This design was run with modified .lib files in place of the original ASAP7 PDK's. Gate delays, capacitances and power were changed (see the excerpt below), so these are not the results of the original ASAP7. The PDK's .lef, .gds and wire RC files are unchanged.

$ cat config.mk
export PLATFORM = asap7
export DESIGN_NAME = uu_acmac_mem_tx_dp
export DESIGN_NICKNAME = d
export VERILOG_FILES = /design/src/rtl/uu_acmac_mem_pkg.sv /design/src/rtl/uu_acmac_rd_pipe.sv /design/src/rtl/uu_acmac_mem_tx_dp.sv
export SDC_FILE = /design/constraint.sdc
export NUM_CORES = 2
export LEC_CHECK = 0
export BUFFER_PORTS_ARGS = -buffer_cell BUFx2_ASAP7_75t_R
export CAP_MARGIN = 20
export CORE_UTILIZATION = 55
export CORNER = TC
export DETAILED_ROUTE_END_ITERATION = 7
export PLACE_DENSITY = 0.79
export SYNTH_ARGS = -nofsm -noshare
export SYNTH_HDL_FRONTEND = slang
export SYNTH_HIERARCHICAL = 1
export SYNTH_MINIMUM_KEEP_SIZE = 0
export SYNTH_SLANG_ARGS = --single-unit
export TC_NLDM_LIB_FILES = /design/modified/asap7sc7p5t_AO_RVT_TT_nldm_211120.lib /design/modified/asap7sc7p5t_INVBUF_RVT_TT_nldm_220122.lib /design/modified/asap7sc7p5t_OA_RVT_TT_nldm_211120.lib /design/modified/asap7sc7p5t_SIMPLE_RVT_TT_nldm_211120.lib /design/modified/asap7sc7p5t_SEQ_RVT_TT_nldm_220123.lib
$ cat constraint.sdc
# times in ps, capacitances in fF
create_clock -name clk -period 530 [get_ports clk]
set_input_delay 106 -clock clk [delete_from_list [all_inputs] [get_ports clk]]
set_output_delay 106 -clock clk [all_outputs]
set_load 0.5 [all_outputs]
$ cat src/rtl/uu_acmac_mem_pkg.sv
// Shared types and defaults for the ACMAC TX frame buffer.
package uu_acmac_mem_pkg;

    typedef enum logic {
        ST_INIT  = 1'b0,
        ST_READY = 1'b1
    } mem_state_e;

    localparam int unsigned DEF_DATA_W = 8;
    localparam int unsigned DEF_ADDR_W = 8;
    localparam int unsigned DEF_DEPTH  = 208;

    // Supported read latencies; anything above the maximum is clamped to it.
    localparam int unsigned RD_LAT_MIN = 1;
    localparam int unsigned RD_LAT_MAX = 2;

endpackage

$ cat src/rtl/uu_acmac_rd_pipe.sv
// Read-result pipeline: carries {rdata, err} through one or two register stages.
module uu_acmac_rd_pipe #(
    parameter int unsigned DATA_W = 8,
    parameter int unsigned RD_LAT = 1
) (
    input  logic              clk,
    input  logic              rst,
    input  logic [DATA_W-1:0] rdata_i,
    input  logic              err_i,
    output logic [DATA_W-1:0] rdata_o,
    output logic              err_o
);

    logic [DATA_W-1:0] s1_rdata_q;
    logic              s1_err_q;

    // First stage, always present.
    always_ff @(posedge clk) begin
        if (rst) begin
            s1_rdata_q <= '0;
            s1_err_q   <= 1'b0;
        end else begin
            s1_rdata_q <= rdata_i;
            s1_err_q   <= err_i;
        end
    end

    if (RD_LAT >= 2) begin : g_lat2
        logic [DATA_W-1:0] s2_rdata_q;
        logic              s2_err_q;

        // Second output stage for the two-cycle configuration.
        always_ff @(posedge clk) begin
            if (rst) begin
                s2_rdata_q <= '0;
                s2_err_q   <= 1'b0;
            end else begin
                s2_rdata_q <= s1_rdata_q;
                s2_err_q   <= s1_err_q;
            end
        end

        assign rdata_o = s2_rdata_q;
        assign err_o   = s2_err_q;
    end else begin : g_lat1
        assign rdata_o = s1_rdata_q;
        assign err_o   = s1_err_q;
    end

endmodule

$ cat src/rtl/uu_acmac_mem_tx_dp.sv
// Dual-port TX frame buffer: host R/W port A, MAC read-only port B, self-clearing after reset.
module uu_acmac_mem_tx_dp
    import uu_acmac_mem_pkg::*;
#(
    parameter int unsigned DATA_W = DEF_DATA_W,
    parameter int unsigned ADDR_W = DEF_ADDR_W,
    parameter int unsigned DEPTH  = DEF_DEPTH,
    parameter int unsigned RD_LAT = 1,
    parameter int unsigned NUM_BE = DATA_W / 8
) (
    input  logic              clk,
    input  logic              rst,
    output logic              init_done,
    input  logic              a_en,
    input  logic              a_wen,
    input  logic [NUM_BE-1:0] a_be,
    input  logic [ADDR_W-1:0] a_addr,
    input  logic [DATA_W-1:0] a_wdata,
    output logic [DATA_W-1:0] a_rdata,
    output logic              a_err,
    input  logic              b_en,
    input  logic [ADDR_W-1:0] b_addr,
    output logic [DATA_W-1:0] b_rdata,
    output logic              b_err
);

    localparam int unsigned PIPE_LAT = (RD_LAT >= RD_LAT_MAX) ? RD_LAT_MAX : RD_LAT_MIN;

    mem_state_e        state_q;
    logic [ADDR_W-1:0] clr_cnt_q;
    logic              init_done_q;
    logic [DATA_W-1:0] mem_q [DEPTH];

    logic              ready_c;
    logic              a_in_rng_c;
    logic              b_in_rng_c;
    logic              a_wr_c;
    logic [DATA_W-1:0] a_rdata_c;
    logic              a_err_c;
    logic [DATA_W-1:0] b_rdata_c;
    logic              b_err_c;

    assign ready_c    = (state_q == ST_READY);
    assign a_in_rng_c = (32'(a_addr) < DEPTH);
    assign b_in_rng_c = (32'(b_addr) < DEPTH);
    assign a_wr_c     = ready_c && a_en && a_wen && a_in_rng_c && !rst;

    // Clear sequencer: walk every word once, then stay READY until the next reset.
    always_ff @(posedge clk) begin
        if (rst) begin
            state_q     <= ST_INIT;
            clr_cnt_q   <= '0;
            init_done_q <= 1'b0;
        end else begin
            case (state_q)
                ST_INIT: begin
                    if (clr_cnt_q == ADDR_W'(DEPTH - 1)) begin
                        state_q     <= ST_READY;
                        init_done_q <= 1'b1;
                    end else begin
                        clr_cnt_q <= clr_cnt_q + ADDR_W'(1);
                    end
                end
                default: begin
                    state_q <= ST_READY;
                end
            endcase
        end
    end

    // Storage: zero-fill during INIT, byte-lane writes from port A when READY.
    always_ff @(posedge clk) begin
        if (!ready_c) begin
            mem_q[clr_cnt_q] <= '0;
        end else if (a_wr_c) begin
            for (int unsigned i = 0; i < NUM_BE; i++) begin
                if (a_be[i]) begin
                    mem_q[a_addr][8*i +: 8] <= a_wdata[8*i +: 8];
                end
            end
        end
    end

    // Pre-write read of both ports; this gives read-before-write on A and old data on B collisions.
    always_comb begin
        a_rdata_c = '0;
        a_err_c   = 1'b0;
        b_rdata_c = '0;
        b_err_c   = 1'b0;
        if (a_en) begin
            if (!ready_c || !a_in_rng_c) begin
                a_err_c = 1'b1;
            end else begin
                a_rdata_c = mem_q[a_addr];
            end
        end
        if (b_en) begin
            if (!ready_c || !b_in_rng_c) begin
                b_err_c = 1'b1;
            end else begin
                b_rdata_c = mem_q[b_addr];
            end
        end
    end

    uu_acmac_rd_pipe #(
        .DATA_W (DATA_W),
        .RD_LAT (PIPE_LAT)
    ) u_a_pipe (
        .clk     (clk),
        .rst     (rst),
        .rdata_i (a_rdata_c),
        .err_i   (a_err_c),
        .rdata_o (a_rdata),
        .err_o   (a_err)
    );

    uu_acmac_rd_pipe #(
        .DATA_W (DATA_W),
        .RD_LAT (PIPE_LAT)
    ) u_b_pipe (
        .clk     (clk),
        .rst     (rst),
        .rdata_i (b_rdata_c),
        .err_i   (b_err_c),
        .rdata_o (b_rdata),
        .err_o   (b_err)
    );

    assign init_done = init_done_q;

endmodule

$ cat asap7_excerpts/config.mk
# From asap7/config.mk (excerpt)
# A value set with ?= is a default, which the design's own settings replace.
export DONT_USE_CELLS          = *x1p*_ASAP7* *xp*_ASAP7*
export DONT_USE_CELLS          += SDF* ICG*
export IO_PLACER_H             ?= M4
export IO_PLACER_V             ?= M5
export PLACE_DENSITY ?= 0.60
export MIN_ROUTING_LAYER       ?= M2
export MIN_CLK_ROUTING_LAYER   ?= M4
export MAX_ROUTING_LAYER       ?= M7
$ cat asap7_excerpts/tech.lef
# From asap7/lef/asap7_tech_1x_201209.lef (excerpt)
LAYER M1
  TYPE ROUTING ;
  DIRECTION VERTICAL ;
  PITCH 0.036 ;
  WIDTH 0.018 ;
END M1
LAYER M2
  TYPE ROUTING ;
  DIRECTION HORIZONTAL ;
  WIDTH 0.018 ;
  PITCH 0.045 0.036 ;
END M2
LAYER M3
  TYPE ROUTING ;
  DIRECTION VERTICAL ;
  PITCH 0.036 ;
  WIDTH 0.018 ;
END M3
LAYER M4
  TYPE ROUTING ;
  DIRECTION HORIZONTAL ;
  PITCH 0.048 ;
  WIDTH 0.024 ;
END M4
LAYER M5
  TYPE ROUTING ;
  DIRECTION VERTICAL ;
  PITCH 0.048 ;
  WIDTH 0.024 ;
END M5
LAYER M6
  TYPE ROUTING ;
  DIRECTION HORIZONTAL ;
  PITCH 0.064 ;
  WIDTH 0.032 ;
END M6
LAYER M7
  TYPE ROUTING ;
  DIRECTION VERTICAL ;
  PITCH 0.064 ;
  WIDTH 0.032 ;
  TYPE ROUTING ;
  DIRECTION VERTICAL ;
END M7
# From asap7/lef/asap7sc7p5t_28_R_1x_220121a.lef (excerpt)
SITE asap7sc7p5t
  CLASS CORE ;
  SIZE 0.054 BY 0.270 ;
END asap7sc7p5t
$ cat asap7_excerpts/setRC.tcl
# From asap7/setRC.tcl (excerpt)
# Resistance in kohm and capacitance in fF, per um of wire. Final timing uses extracted values instead.
set_layer_rc -layer M2 -resistance 4.62311E-02 -capacitance 1.84542E-01
set_layer_rc -layer M3 -resistance 3.63251E-02 -capacitance 1.53955E-01
set_layer_rc -layer M4 -resistance 2.03083E-02 -capacitance 1.89434E-01
set_layer_rc -layer M5 -resistance 1.93005E-02 -capacitance 1.71593E-01
set_layer_rc -layer M6 -resistance 1.18619E-02 -capacitance 1.76146E-01
set_layer_rc -layer M7 -resistance 1.25311E-02 -capacitance 1.47030E-01
set_wire_rc -signal -resistance 3.23151E-02 -capacitance 1.73323E-01
set_wire_rc -clock -resistance 5.13971E-02 -capacitance 1.44549E-01
$ cat asap7_excerpts/modified/cells.lib
/* Modified .lib (not the original ASAP7 values) */
/* Excerpt of the modified library that the flow read. It holds, for a selection of cell families,
   the type with the most total area after synthesis. It also covers part of the worst setup path
   after layout. Delay tables are given for some arcs of that path, cut to the rows and columns near
   its slews and loads. Where several tables fit an arc's edges, the slowest sets its delay; tables
   that set no delay on this path are left out. The other tables are samples, cut to their first
   index points. Units and nominal conditions, the same in each file, are given once. Everything
   else is left out. */
/* /design/modified/asap7sc7p5t_AO_RVT_TT_nldm_211120.lib (modified) */
library (asap7sc7p5t_AO_RVT_TT_nldm_211120) {
  delay_model : table_lookup;
  capacitive_load_unit (1,ff);
  leakage_power_unit : "1pW";
  time_unit : "1ps";
  voltage_unit : "1V";
  input_threshold_pct_fall : 50;
  input_threshold_pct_rise : 50;
  nom_voltage : 0.7;
  output_threshold_pct_fall : 50;
  output_threshold_pct_rise : 50;
  slew_lower_threshold_pct_fall : 10;
  slew_lower_threshold_pct_rise : 10;
  slew_upper_threshold_pct_fall : 90;
  slew_upper_threshold_pct_rise : 90;
  lu_table_template (delay_template_7x7_x1) {
    variable_1 : input_net_transition;
    variable_2 : total_output_net_capacitance;
  }
  power_lut_template (power_template_7x7_x1) {
    variable_1 : input_transition_time;
    variable_2 : total_output_net_capacitance;
  }
  cell (AO21x1_ASAP7_75t_R) {
    area : 0.08748;
    leakage_power () {
      value : 218.399;
    }
    pin (Y) {
      direction : output;
      function : "(A1 * A2) + (B)";
      internal_power () {
        related_pin : "B";
        when : "(!A1 * !A2)";
        rise_power (power_template_7x7_x1) {
          index_1 ("5, 10, 20");
          index_2 ("0.72, 1.44, 2.88");
          values ( \
            "0.109158, 0.113536, 0.117121", \
            "0.104665, 0.108796, 0.112512", \
            "0.100263, 0.103744, 0.108434" \
          );
        }
      }
    }
    pin (A1) {
      direction : input;
      capacitance : 0.583826;
      rise_capacitance : 0.583826;
      fall_capacitance : 0.574853;
    }
    pin (A2) {
      direction : input;
      capacitance : 0.598521;
      rise_capacitance : 0.598521;
      fall_capacitance : 0.59809;
    }
    pin (B) {
      direction : input;
      capacitance : 0.599274;
      rise_capacitance : 0.592735;
      fall_capacitance : 0.599274;
    }
  }
  cell (AO22x1_ASAP7_75t_R) {
    area : 0.13122;
    pin (Y) {
      direction : output;
      function : "(A1 * A2) + (B1 * B2)";
      timing () {
        related_pin : "B2";
        timing_sense : positive_unate;
        timing_type : combinational;
        when : "(!A1 * A2 * B1)";
        cell_rise (delay_template_7x7_x1) {
          index_1 ("20, 40, 80, 160");
          index_2 ("11.52, 23.04, 46.08");
          values ( \
            "61.2234, 101.22, 181.103", \
            "65.9267, 105.938, 185.823", \
            "72.4458, 112.522, 192.383", \
            "80.9303, 121.215, 201.196" \
          );
        }
      }
    }
    pin (A1) {
      direction : input;
      capacitance : 0.39195;
      rise_capacitance : 0.39195;
      fall_capacitance : 0.391373;
    }
    pin (A2) {
      direction : input;
      capacitance : 0.429005;
      rise_capacitance : 0.424472;
      fall_capacitance : 0.429005;
    }
    pin (B1) {
      direction : input;
      capacitance : 0.416779;
      rise_capacitance : 0.416779;
      fall_capacitance : 0.411168;
    }
    pin (B2) {
      direction : input;
      capacitance : 0.444614;
      rise_capacitance : 0.444614;
      fall_capacitance : 0.444401;
    }
  }
}
/* /design/modified/asap7sc7p5t_INVBUF_RVT_TT_nldm_220122.lib (modified) */
library (asap7sc7p5t_INVBUF_RVT_TT_nldm_211120) {
  lu_table_template (delay_template_7x7_x1) {
    variable_1 : input_net_transition;
    variable_2 : total_output_net_capacitance;
  }
  cell (BUFx2_ASAP7_75t_R) {
    area : 0.0729;
    leakage_power () {
      value : 206.003;
    }
    pin (Y) {
      direction : output;
      function : "A";
      timing () {
        related_pin : "A";
        timing_sense : positive_unate;
        timing_type : combinational;
        cell_fall (delay_template_7x7_x1) {
          index_1 ("5, 10, 20");
          index_2 ("2.88, 5.76, 11.52");
          values ( \
            "16.3535, 20.3532, 27.7086", \
            "17.6508, 21.651, 29.0068", \
            "20.3825, 24.3318, 31.7651" \
          );
        }
      }
    }
    pin (A) {
      direction : input;
      capacitance : 0.496879;
      rise_capacitance : 0.496879;
      fall_capacitance : 0.496834;
    }
  }
  cell (INVx1_ASAP7_75t_R) {
    area : 0.04374;
    leakage_power () {
      value : 90.0395;
    }
    pin (Y) {
      direction : output;
      function : "!A";
      timing () {
        related_pin : "A";
        timing_sense : negative_unate;
        timing_type : combinational;
        cell_rise (delay_template_7x7_x1) {
          index_1 ("5, 10");
          index_2 ("0.72, 1.44");
          values ( \
            "7.39065, 10.5301", \
            "9.30832, 12.429" \
          );
        }
      }
    }
    pin (A) {
      direction : input;
      capacitance : 0.60133;
      rise_capacitance : 0.60133;
      fall_capacitance : 0.601058;
    }
  }
}
/* /design/modified/asap7sc7p5t_OA_RVT_TT_nldm_211120.lib (modified) */
library (asap7sc7p5t_OA_RVT_TT_nldm_211120) {
  lu_table_template (delay_template_7x7_x1) {
    variable_1 : input_net_transition;
    variable_2 : total_output_net_capacitance;
  }
  cell (OA211x2_ASAP7_75t_R) {
    area : 0.11664;
    leakage_power () {
      value : 318.476;
    }
    pin (Y) {
      direction : output;
      function : "(A1 * B * C) + (A2 * B * C)";
      timing () {
        related_pin : "B";
        timing_sense : positive_unate;
        timing_type : combinational;
        when : "(A1 * A2 * C)";
        cell_fall (delay_template_7x7_x1) {
          index_1 ("10, 20, 40");
          index_2 ("1.44, 2.88, 5.76");
          values ( \
            "29.1, 32.2937, 37.342", \
            "31.7073, 34.8856, 39.9681", \
            "37.705, 40.8413, 45.9639" \
          );
        }
      }
    }
    pin (A1) {
      direction : input;
      capacitance : 0.600353;
      rise_capacitance : 0.594241;
      fall_capacitance : 0.600353;
    }
    pin (A2) {
      direction : input;
      capacitance : 0.635797;
      rise_capacitance : 0.635481;
      fall_capacitance : 0.635797;
    }
    pin (B) {
      direction : input;
      capacitance : 0.484389;
      rise_capacitance : 0.484389;
      fall_capacitance : 0.476685;
    }
    pin (C) {
      direction : input;
      capacitance : 0.497478;
      rise_capacitance : 0.497478;
      fall_capacitance : 0.486903;
    }
  }
}
/* /design/modified/asap7sc7p5t_SIMPLE_RVT_TT_nldm_211120.lib (modified) */
library (asap7sc7p5t_SIMPLE_RVT_TT_nldm_211120) {
  lu_table_template (delay_template_7x7_x1) {
    variable_1 : input_net_transition;
    variable_2 : total_output_net_capacitance;
  }
  power_lut_template (power_template_7x7_x1) {
    variable_1 : input_transition_time;
    variable_2 : total_output_net_capacitance;
  }
  cell (AND2x2_ASAP7_75t_R) {
    area : 0.08748;
    leakage_power () {
      value : 275.606;
    }
    pin (Y) {
      direction : output;
      function : "(A * B)";
      timing () {
        related_pin : "A";
        timing_sense : positive_unate;
        timing_type : combinational;
        cell_rise (delay_template_7x7_x1) {
          index_1 ("5, 10");
          index_2 ("1.44, 2.88, 5.76");
          values ( \
            "12.1654, 14.4087, 18.3062", \
            "12.9237, 15.1602, 19.0727" \
          );
        }
      }
    }
    pin (A) {
      direction : input;
      capacitance : 0.579991;
      rise_capacitance : 0.579991;
      fall_capacitance : 0.564124;
    }
    pin (B) {
      direction : input;
      capacitance : 0.631586;
      rise_capacitance : 0.63123;
      fall_capacitance : 0.631586;
    }
  }
  cell (NAND2x1_ASAP7_75t_R) {
    area : 0.08748;
    leakage_power () {
      value : 152.363;
    }
    pin (Y) {
      direction : output;
      function : "(!A) + (!B)";
      internal_power () {
        related_pin : "B";
        rise_power (power_template_7x7_x1) {
          index_1 ("5, 10");
          index_2 ("0.72, 1.44");
          values ( \
            "0.160933, 0.167335", \
            "0.154602, 0.159617" \
          );
        }
      }
    }
    pin (A) {
      direction : input;
      capacitance : 1.109;
      rise_capacitance : 1.109;
      fall_capacitance : 1.06845;
    }
    pin (B) {
      direction : input;
      capacitance : 1.10917;
      rise_capacitance : 1.1075;
      fall_capacitance : 1.10917;
    }
  }
  cell (NAND3x1_ASAP7_75t_R) {
    area : 0.16038;
    pin (Y) {
      direction : output;
      function : "(!A) + (!B) + (!C)";
      timing () {
        related_pin : "C";
        timing_sense : negative_unate;
        timing_type : combinational;
        cell_rise (delay_template_7x7_x1) {
          index_1 ("80, 160, 320");
          index_2 ("0.72, 1.44, 2.88, 5.76");
          values ( \
            "29.439, 33.2256, 39.6593, 50.4395", \
            "41.1998, 46.0807, 55.216, 69.5501", \
            "59.071, 65.7538, 77.4805, 96.9728" \
          );
        }
      }
    }
    pin (A) {
      direction : input;
      capacitance : 1.44881;
      rise_capacitance : 1.44759;
      fall_capacitance : 1.44881;
    }
    pin (B) {
      direction : input;
      capacitance : 1.41157;
      rise_capacitance : 1.41157;
      fall_capacitance : 1.35203;
    }
    pin (C) {
      direction : input;
      capacitance : 1.35296;
      rise_capacitance : 1.35296;
      fall_capacitance : 1.2878;
    }
  }
  cell (NOR2x1_ASAP7_75t_R) {
    area : 0.08748;
    leakage_power () {
      value : 142.789;
    }
    pin (Y) {
      direction : output;
      function : "(!A * !B)";
      timing () {
        related_pin : "B";
        timing_sense : negative_unate;
        timing_type : combinational;
        cell_rise (delay_template_7x7_x1) {
          index_1 ("40, 80, 160, 320");
          index_2 ("0.72, 1.44, 2.88");
          values ( \
            "14.8918, 19.3932, 26.4676", \
            "18.9053, 25.0401, 34.4858", \
            "24.0029, 32.1874, 45.0418", \
            "30.3127, 40.9294, 58.1479" \
          );
        }
      }
    }
    pin (A) {
      direction : input;
      capacitance : 0.921251;
      rise_capacitance : 0.886644;
      fall_capacitance : 0.921251;
    }
    pin (B) {
      direction : input;
      capacitance : 0.935806;
      rise_capacitance : 0.935806;
      fall_capacitance : 0.933533;
    }
  }
  cell (OR3x1_ASAP7_75t_R) {
    area : 0.08748;
    leakage_power () {
      value : 188.682;
    }
    pin (Y) {
      direction : output;
      function : "(A) + (B) + (C)";
    }
    pin (A) {
      direction : input;
      capacitance : 0.739386;
      rise_capacitance : 0.739386;
      fall_capacitance : 0.736765;
    }
    pin (B) {
      direction : input;
      capacitance : 0.691328;
      rise_capacitance : 0.677179;
      fall_capacitance : 0.691328;
    }
    pin (C) {
      direction : input;
      capacitance : 0.691685;
      rise_capacitance : 0.676216;
      fall_capacitance : 0.691685;
    }
  }
  cell (OR5x1_ASAP7_75t_R) {
    area : 0.11664;
    pin (Y) {
      direction : output;
      function : "(A) + (B) + (C) + (D) + (E)";
      timing () {
        related_pin : "D";
        timing_sense : positive_unate;
        timing_type : combinational;
        cell_fall (delay_template_7x7_x1) {
          index_1 ("10, 20");
          index_2 ("11.52, 23.04");
          values ( \
            "62.1331, 88.4559", \
            "63.5197, 89.8511" \
          );
        }
      }
    }
    pin (A) {
      direction : input;
      capacitance : 0.645826;
      rise_capacitance : 0.645826;
      fall_capacitance : 0.644121;
    }
    pin (B) {
      direction : input;
      capacitance : 0.587084;
      rise_capacitance : 0.572695;
      fall_capacitance : 0.587084;
    }
    pin (C) {
      direction : input;
      capacitance : 0.585008;
      rise_capacitance : 0.570206;
      fall_capacitance : 0.585008;
    }
    pin (D) {
      direction : input;
      capacitance : 0.585795;
      rise_capacitance : 0.571301;
      fall_capacitance : 0.585795;
    }
    pin (E) {
      direction : input;
      capacitance : 0.63243;
      rise_capacitance : 0.616886;
      fall_capacitance : 0.63243;
    }
  }
  cell (XNOR2x2_ASAP7_75t_R) {
    area : 0.16038;
    leakage_power () {
      value : 501.458;
    }
    pin (Y) {
      direction : output;
      function : "(A * B) + (!A * !B)";
      timing () {
        related_pin : "A";
        timing_sense : positive_unate;
        timing_type : combinational;
        when : "B";
        cell_rise (delay_template_7x7_x1) {
          index_1 ("5, 10, 20");
          index_2 ("1.44, 2.88, 5.76");
          values ( \
            "16.5346, 19.3251, 24.1172", \
            "17.4064, 20.1965, 24.9896", \
            "19.1039, 21.8848, 26.66" \
          );
        }
      }
    }
    pin (A) {
      direction : input;
      capacitance : 1.19637;
      rise_capacitance : 1.19112;
      fall_capacitance : 1.19637;
    }
    pin (B) {
      direction : input;
      capacitance : 1.15663;
      rise_capacitance : 1.15663;
      fall_capacitance : 1.028;
    }
  }
}
/* /design/modified/asap7sc7p5t_SEQ_RVT_TT_nldm_220123.lib (modified) */
library (asap7sc7p5t_SEQ_RVT_TT_nldm_220123) {
  lu_table_template (delay_template_7x7) {
    variable_1 : input_net_transition;
    variable_2 : total_output_net_capacitance;
  }
  power_lut_template (passive_power_template_7x1) {
    variable_1 : input_transition_time;
  }
  cell (DFFHQNx1_ASAP7_75t_R) {
    area : 0.2916;
    leakage_power () {
      value : 346.903;
    }
    pin (QN) {
      direction : output;
      function : "IQN";
      timing () {
        related_pin : "CLK";
        timing_sense : non_unate;
        timing_type : rising_edge;
        cell_rise (delay_template_7x7) {
          index_1 ("5, 10, 20");
          index_2 ("0.72, 1.44");
          values ( \
            "40.7905, 45.0299", \
            "42.2918, 46.536", \
            "45.1266, 49.372" \
          );
        }
      }
    }
    pin (CLK) {
      direction : input;
      capacitance : 0.626652;
      rise_capacitance : 0.626296;
      fall_capacitance : 0.626652;
      internal_power () {
        when : "(!D * !QN)";
        fall_power (passive_power_template_7x1) {
          index_1 ("5, 10");
          values ( \
            "0.751726, 0.747231" \
          );
        }
      }
    }
    pin (D) {
      direction : input;
      capacitance : 0.737645;
      rise_capacitance : 0.737645;
      fall_capacitance : 0.733532;
    }
    ff (IQN,IQNN) {
      clocked_on : "CLK";
      next_state : "!D";
    }
  }
}
# results with the modified .lib
# The excerpt's cells in the synthesized netlist
# synth_cell_usage
cell,count,total_area_um2
DFFHQNx1,1692,493.387
NAND2x1,2004,175.310
AO21x1,1544,135.069
OA211x2,980,114.307
NOR2x1,809,70.771
BUFx2,833,60.726
AND2x2,611,53.450
INVx1,585,25.588
OR3x1,175,15.309
AO22x1,91,11.941
NAND3x1,25,4.010
OR5x1,14,1.633
XNOR2x2,2,0.321
types not in the excerpt (26),2178,266.187
total,11543,1428.009

# Slew, load and delay along the final worst setup path
# Extracted parasitics: loads include the wires, and delays are computed at the effective capacitance, not at the whole load.
# layout_launch
path_kind,input-to-reg
input_arrival_ps,106.0
# layout_arcs
cell,pins,edges,wire_delay_in_ps,input_slew_ps,fanout,load_cap_fF,arc_delay_ps
BUFx2,A -> Y,fall -> fall,0.1,0.2,2,7.72,19.5
OA211x2,B -> Y,fall -> fall,4.4,28.8,2,2.11,35.7
OR5x1,D -> Y,fall -> fall,0.2,14.2,15,17.64,68.8
NAND3x1,C -> Y,fall -> rise,12.6,106.9,4,2.58,43.3
AO22x1,B2 -> Y,rise -> rise,0.2,43.9,8,17.49,81.5
NOR2x1,B -> Y,rise -> fall,10.5,153.3,16,14.14,94.9
NOR2x1,B -> Y,fall -> rise,1.0,122.9,1,0.86,23.0
AO21x1,B -> Y,rise -> rise,0.1,30.0,1,1.03,19.2
# layout_capture
t_arrival_ps,521.3
required_ps,592.8
path_slack_ps,71.5

# results with the modified .lib
==> summary.md <==
| Metric | Value |
|---|---|
| Detail Placement HPWL | 27100 um |
| CTS tree | done |
| Remaining Overflow, GRT | 0 |
| Post-synthesis sequential area ratio | 34.6% |
| Syn avg cell area | 0.124 um2 |
| I/O Pins | 49 |
| Via count | 107000 |
| Postcts setup bufs | 0 |
| Pwr/cell area | 6440 nW/um2 |
| Drc violations | 0 |
| Final Max Tran Viols | 0 |
| Initial Util | 55.2% |
| Final wirelength | 39900 um |
| Post-route ant nets | 0 |
| Simple-gate portion of the synthesized area | 26.0% |
| Largest net degree at the start of global routing | 87 |
| CTS max path bufs | 3 |
| PortBufs | 48 |
| Status | completed |
| CTS Root Buffer Type | BUFx16f |
| Most frequent cells in the layout | 2004 x NAND2x1, 1692 x DFFHQNx1, 1544 x AO21x1, 980 x OA211x2, 966 x OAI21x1 |
| Clk sinks | 1692 |
| Most used routing layer | M2 |
| Post-Synthesis Cells | 11500 |
| Core area | 2580 um2 |
| Vias per inst | 9.23 |
| Worst-margin pin slew | 286 ps |
| Min-delay worst type | register to register |
| Xor/xnor share of the synthesized area | 0.0225% |
| Max Clock Skew | 12.4 ps |
| Adder-cell share of the synthesized area | 0% |
| Synth warn | 34 |
| Worst IR Drop VDD | 3.49 mV |
| Routing usage on M4 | 7.29% |
| Seq cells post-synth | 1692 |
| Drt initial violations | 3255 |
| Commonest non-fill, non-tap cell in the layout | NAND2x1 |
| Clock Latency Late Sink | 85 ps |
| Synthesis-to-finish area growth | 1.74% |
| Period utilisation layout | 86.5% |
| Ratio of cells with drive above 1 in the final layout | 26.4% |
| Slew headroom | 10.6% |
| Power Total | 0.00935 W |
| Final hold viol count | 0 |
| Clock transition at path regs | 15 ps |
| Die area | 2800 um2 |
| Critical path capture point type | register |
| Grt M3 use | 32.8% |
| Critical path startpoint category | input port |
| Unrepaired setup endpoints after global routing | false |
| Final min period | 459 ps |
| GR Util M2 | 35.6% |
| Tot GR Track Use | 16.5% |
| Placement Rows | 188 |
| Largest family of logic cells by synthesized area | compound AO/OA/AOI/OAI gates |
| Arrival time at the worst endpoint | 521 ps |
| Required @ worst endpoint | 593 ps |
| Hold_buf cts | 0 |
| RePlAce Congestion | 0.660 |
| F_max | 2180 MHz |
| Inserted Diodes | 0 |
| Drt first pass iters | 7 |
| Yosys cell types | 39 |
| Final net count | 11000 |
| Vias in the first global route | 93200 |
| Cts repair resizes | 0 |
| CTS H-tree depth | 3 |
| Compound-gate portion of the synthesized area | 31.4% |
| First-pass GRT wire length | 56700 um |
| Finish-stage setup viols | 0 |
| Leakage power total | 2430 nW |
| TritonCTS Buffers | 106 |
| Net count after synthesis | 11600 |
| Setup TNS | 0 ps |
| CP Max Fanout | 16 |
| CP Class | input port to register |
| Die Ht | 53.0 um |
| DIE WIDTH | 53.0 um |
| Mapped cell area | 1430 um2 |
| Avg WL per Cell | 3.43 um |
| Max-Cap Viols | 0 |
## final cells by class
| cell class | instances | area, um2 |
|---|---|---|
| flip-flops and latches | 1692 | 493 |
| inverters | 587 | 25.9 |
| repair buffers | 412 | 42.3 |
| multi-input cells | 8194 | 820 |
| clock inverters | 87 | 8.49 |
| well taps | 566 | 16.5 |
| fillers | 12400 | 1130 |
| clock buffers | 108 | 46.2 |
## through the flow
step	worst slack [ps]	utilization (%)	cell area [um2]	hold slack (ps)	instances
after floorplan	143	-	1430	46.3	11500
final	71.5	56.2	1450	47.8	11600
after CTS	92.1	56.2	1450	42.2	11600
after detailed placement	-1.21	54.1	1400	47.8	11500
after global routing	69.9	56.2	1450	48.7	11600
after global placement	-0.798	54.1	1400	47.4	11500
## metal layers
metal  routed length (um)  vias up
M7                     32        -
M4                   7280     1204
M3                  18700     9758
M2                  11900    58000
M6                     82        8
M5                   1880       51
M1                      -    38500
## power by group
| part | leakage (nW) | internal (W) | switching, W |
|---|---|---|---|
| clock network | 127 | 0.00174 | 0.00170 |
| logic | 1770 | 0.000323 | 0.000512 |
| registers | 542 | 0.00504 | 0.0000374 |
| total | 2430 | 0.00710 | 0.00225 |
## final timing paths
check / startpoint / endpoint / slack [ps] / depth (start not counted)
hold / removal: mem_q[68][7] / mem_q[68][7] / 48 / 1
setup / recovery: a_addr[6] / mem_q[117][7] / 71 / 8
hold reg to reg: mem_q[68][7] / mem_q[68][7] / 48 / 1
setup reg to reg: ready_c / mem_q[117][7] / 80 / 6
## cell families after synthesis
group,count (synthesis)
simple gates,4061
xor+xnor,2
buf+inv,1657
compound gates,4131
flops,1692
## synthesized netlist by cell type, drive strengths merged
library cell     n  area share, %
AO33            11           0.11
AO21          1565            9.6
INV            587            1.8
OR2             61           0.37
AND2           611            3.7
OA31            27           0.41
AND3            73           0.45
DFFHQN        1692             35
OAI21          966            7.9
OR4             68           0.49
OR3            175            1.1
OA33           111            1.1
NOR3             8          0.090
OA21           197            1.4
NAND3           25           0.28
AO222          106            1.3
OR5             14           0.11
BUF           1070            6.2
NOR2          1004            6.9
AND4            18           0.13
XNOR2            2          0.022
AOI21           22           0.18
AO22            91           0.84
AOI211           2          0.025
AO221           39           0.40
OA22             2          0.020
AOI22            6          0.061
OA211          980            8.0
NAND2         2004             12
AO32             6          0.049
## sequential cells by signal (all words and copies together), names as in the netlist
register          flops
clr_cnt_q             8
init_done             1
mem_q              1664
ready_c               1
u_a_pipe/err_o        1
u_a_pipe/rdata_o      8
u_b_pipe/err_o        1
u_b_pipe/rdata_o      8
## worst max-delay path, cell delays in order
cell and delay [ps]:
BUFx2 20, OA211x2 36, OR5x1 69, NAND3x1 43, AO22x1 82, NOR2x1 95, NOR2x1 23, AO21x1 19
No activity file was read; power rests on OpenSTA's default activity.
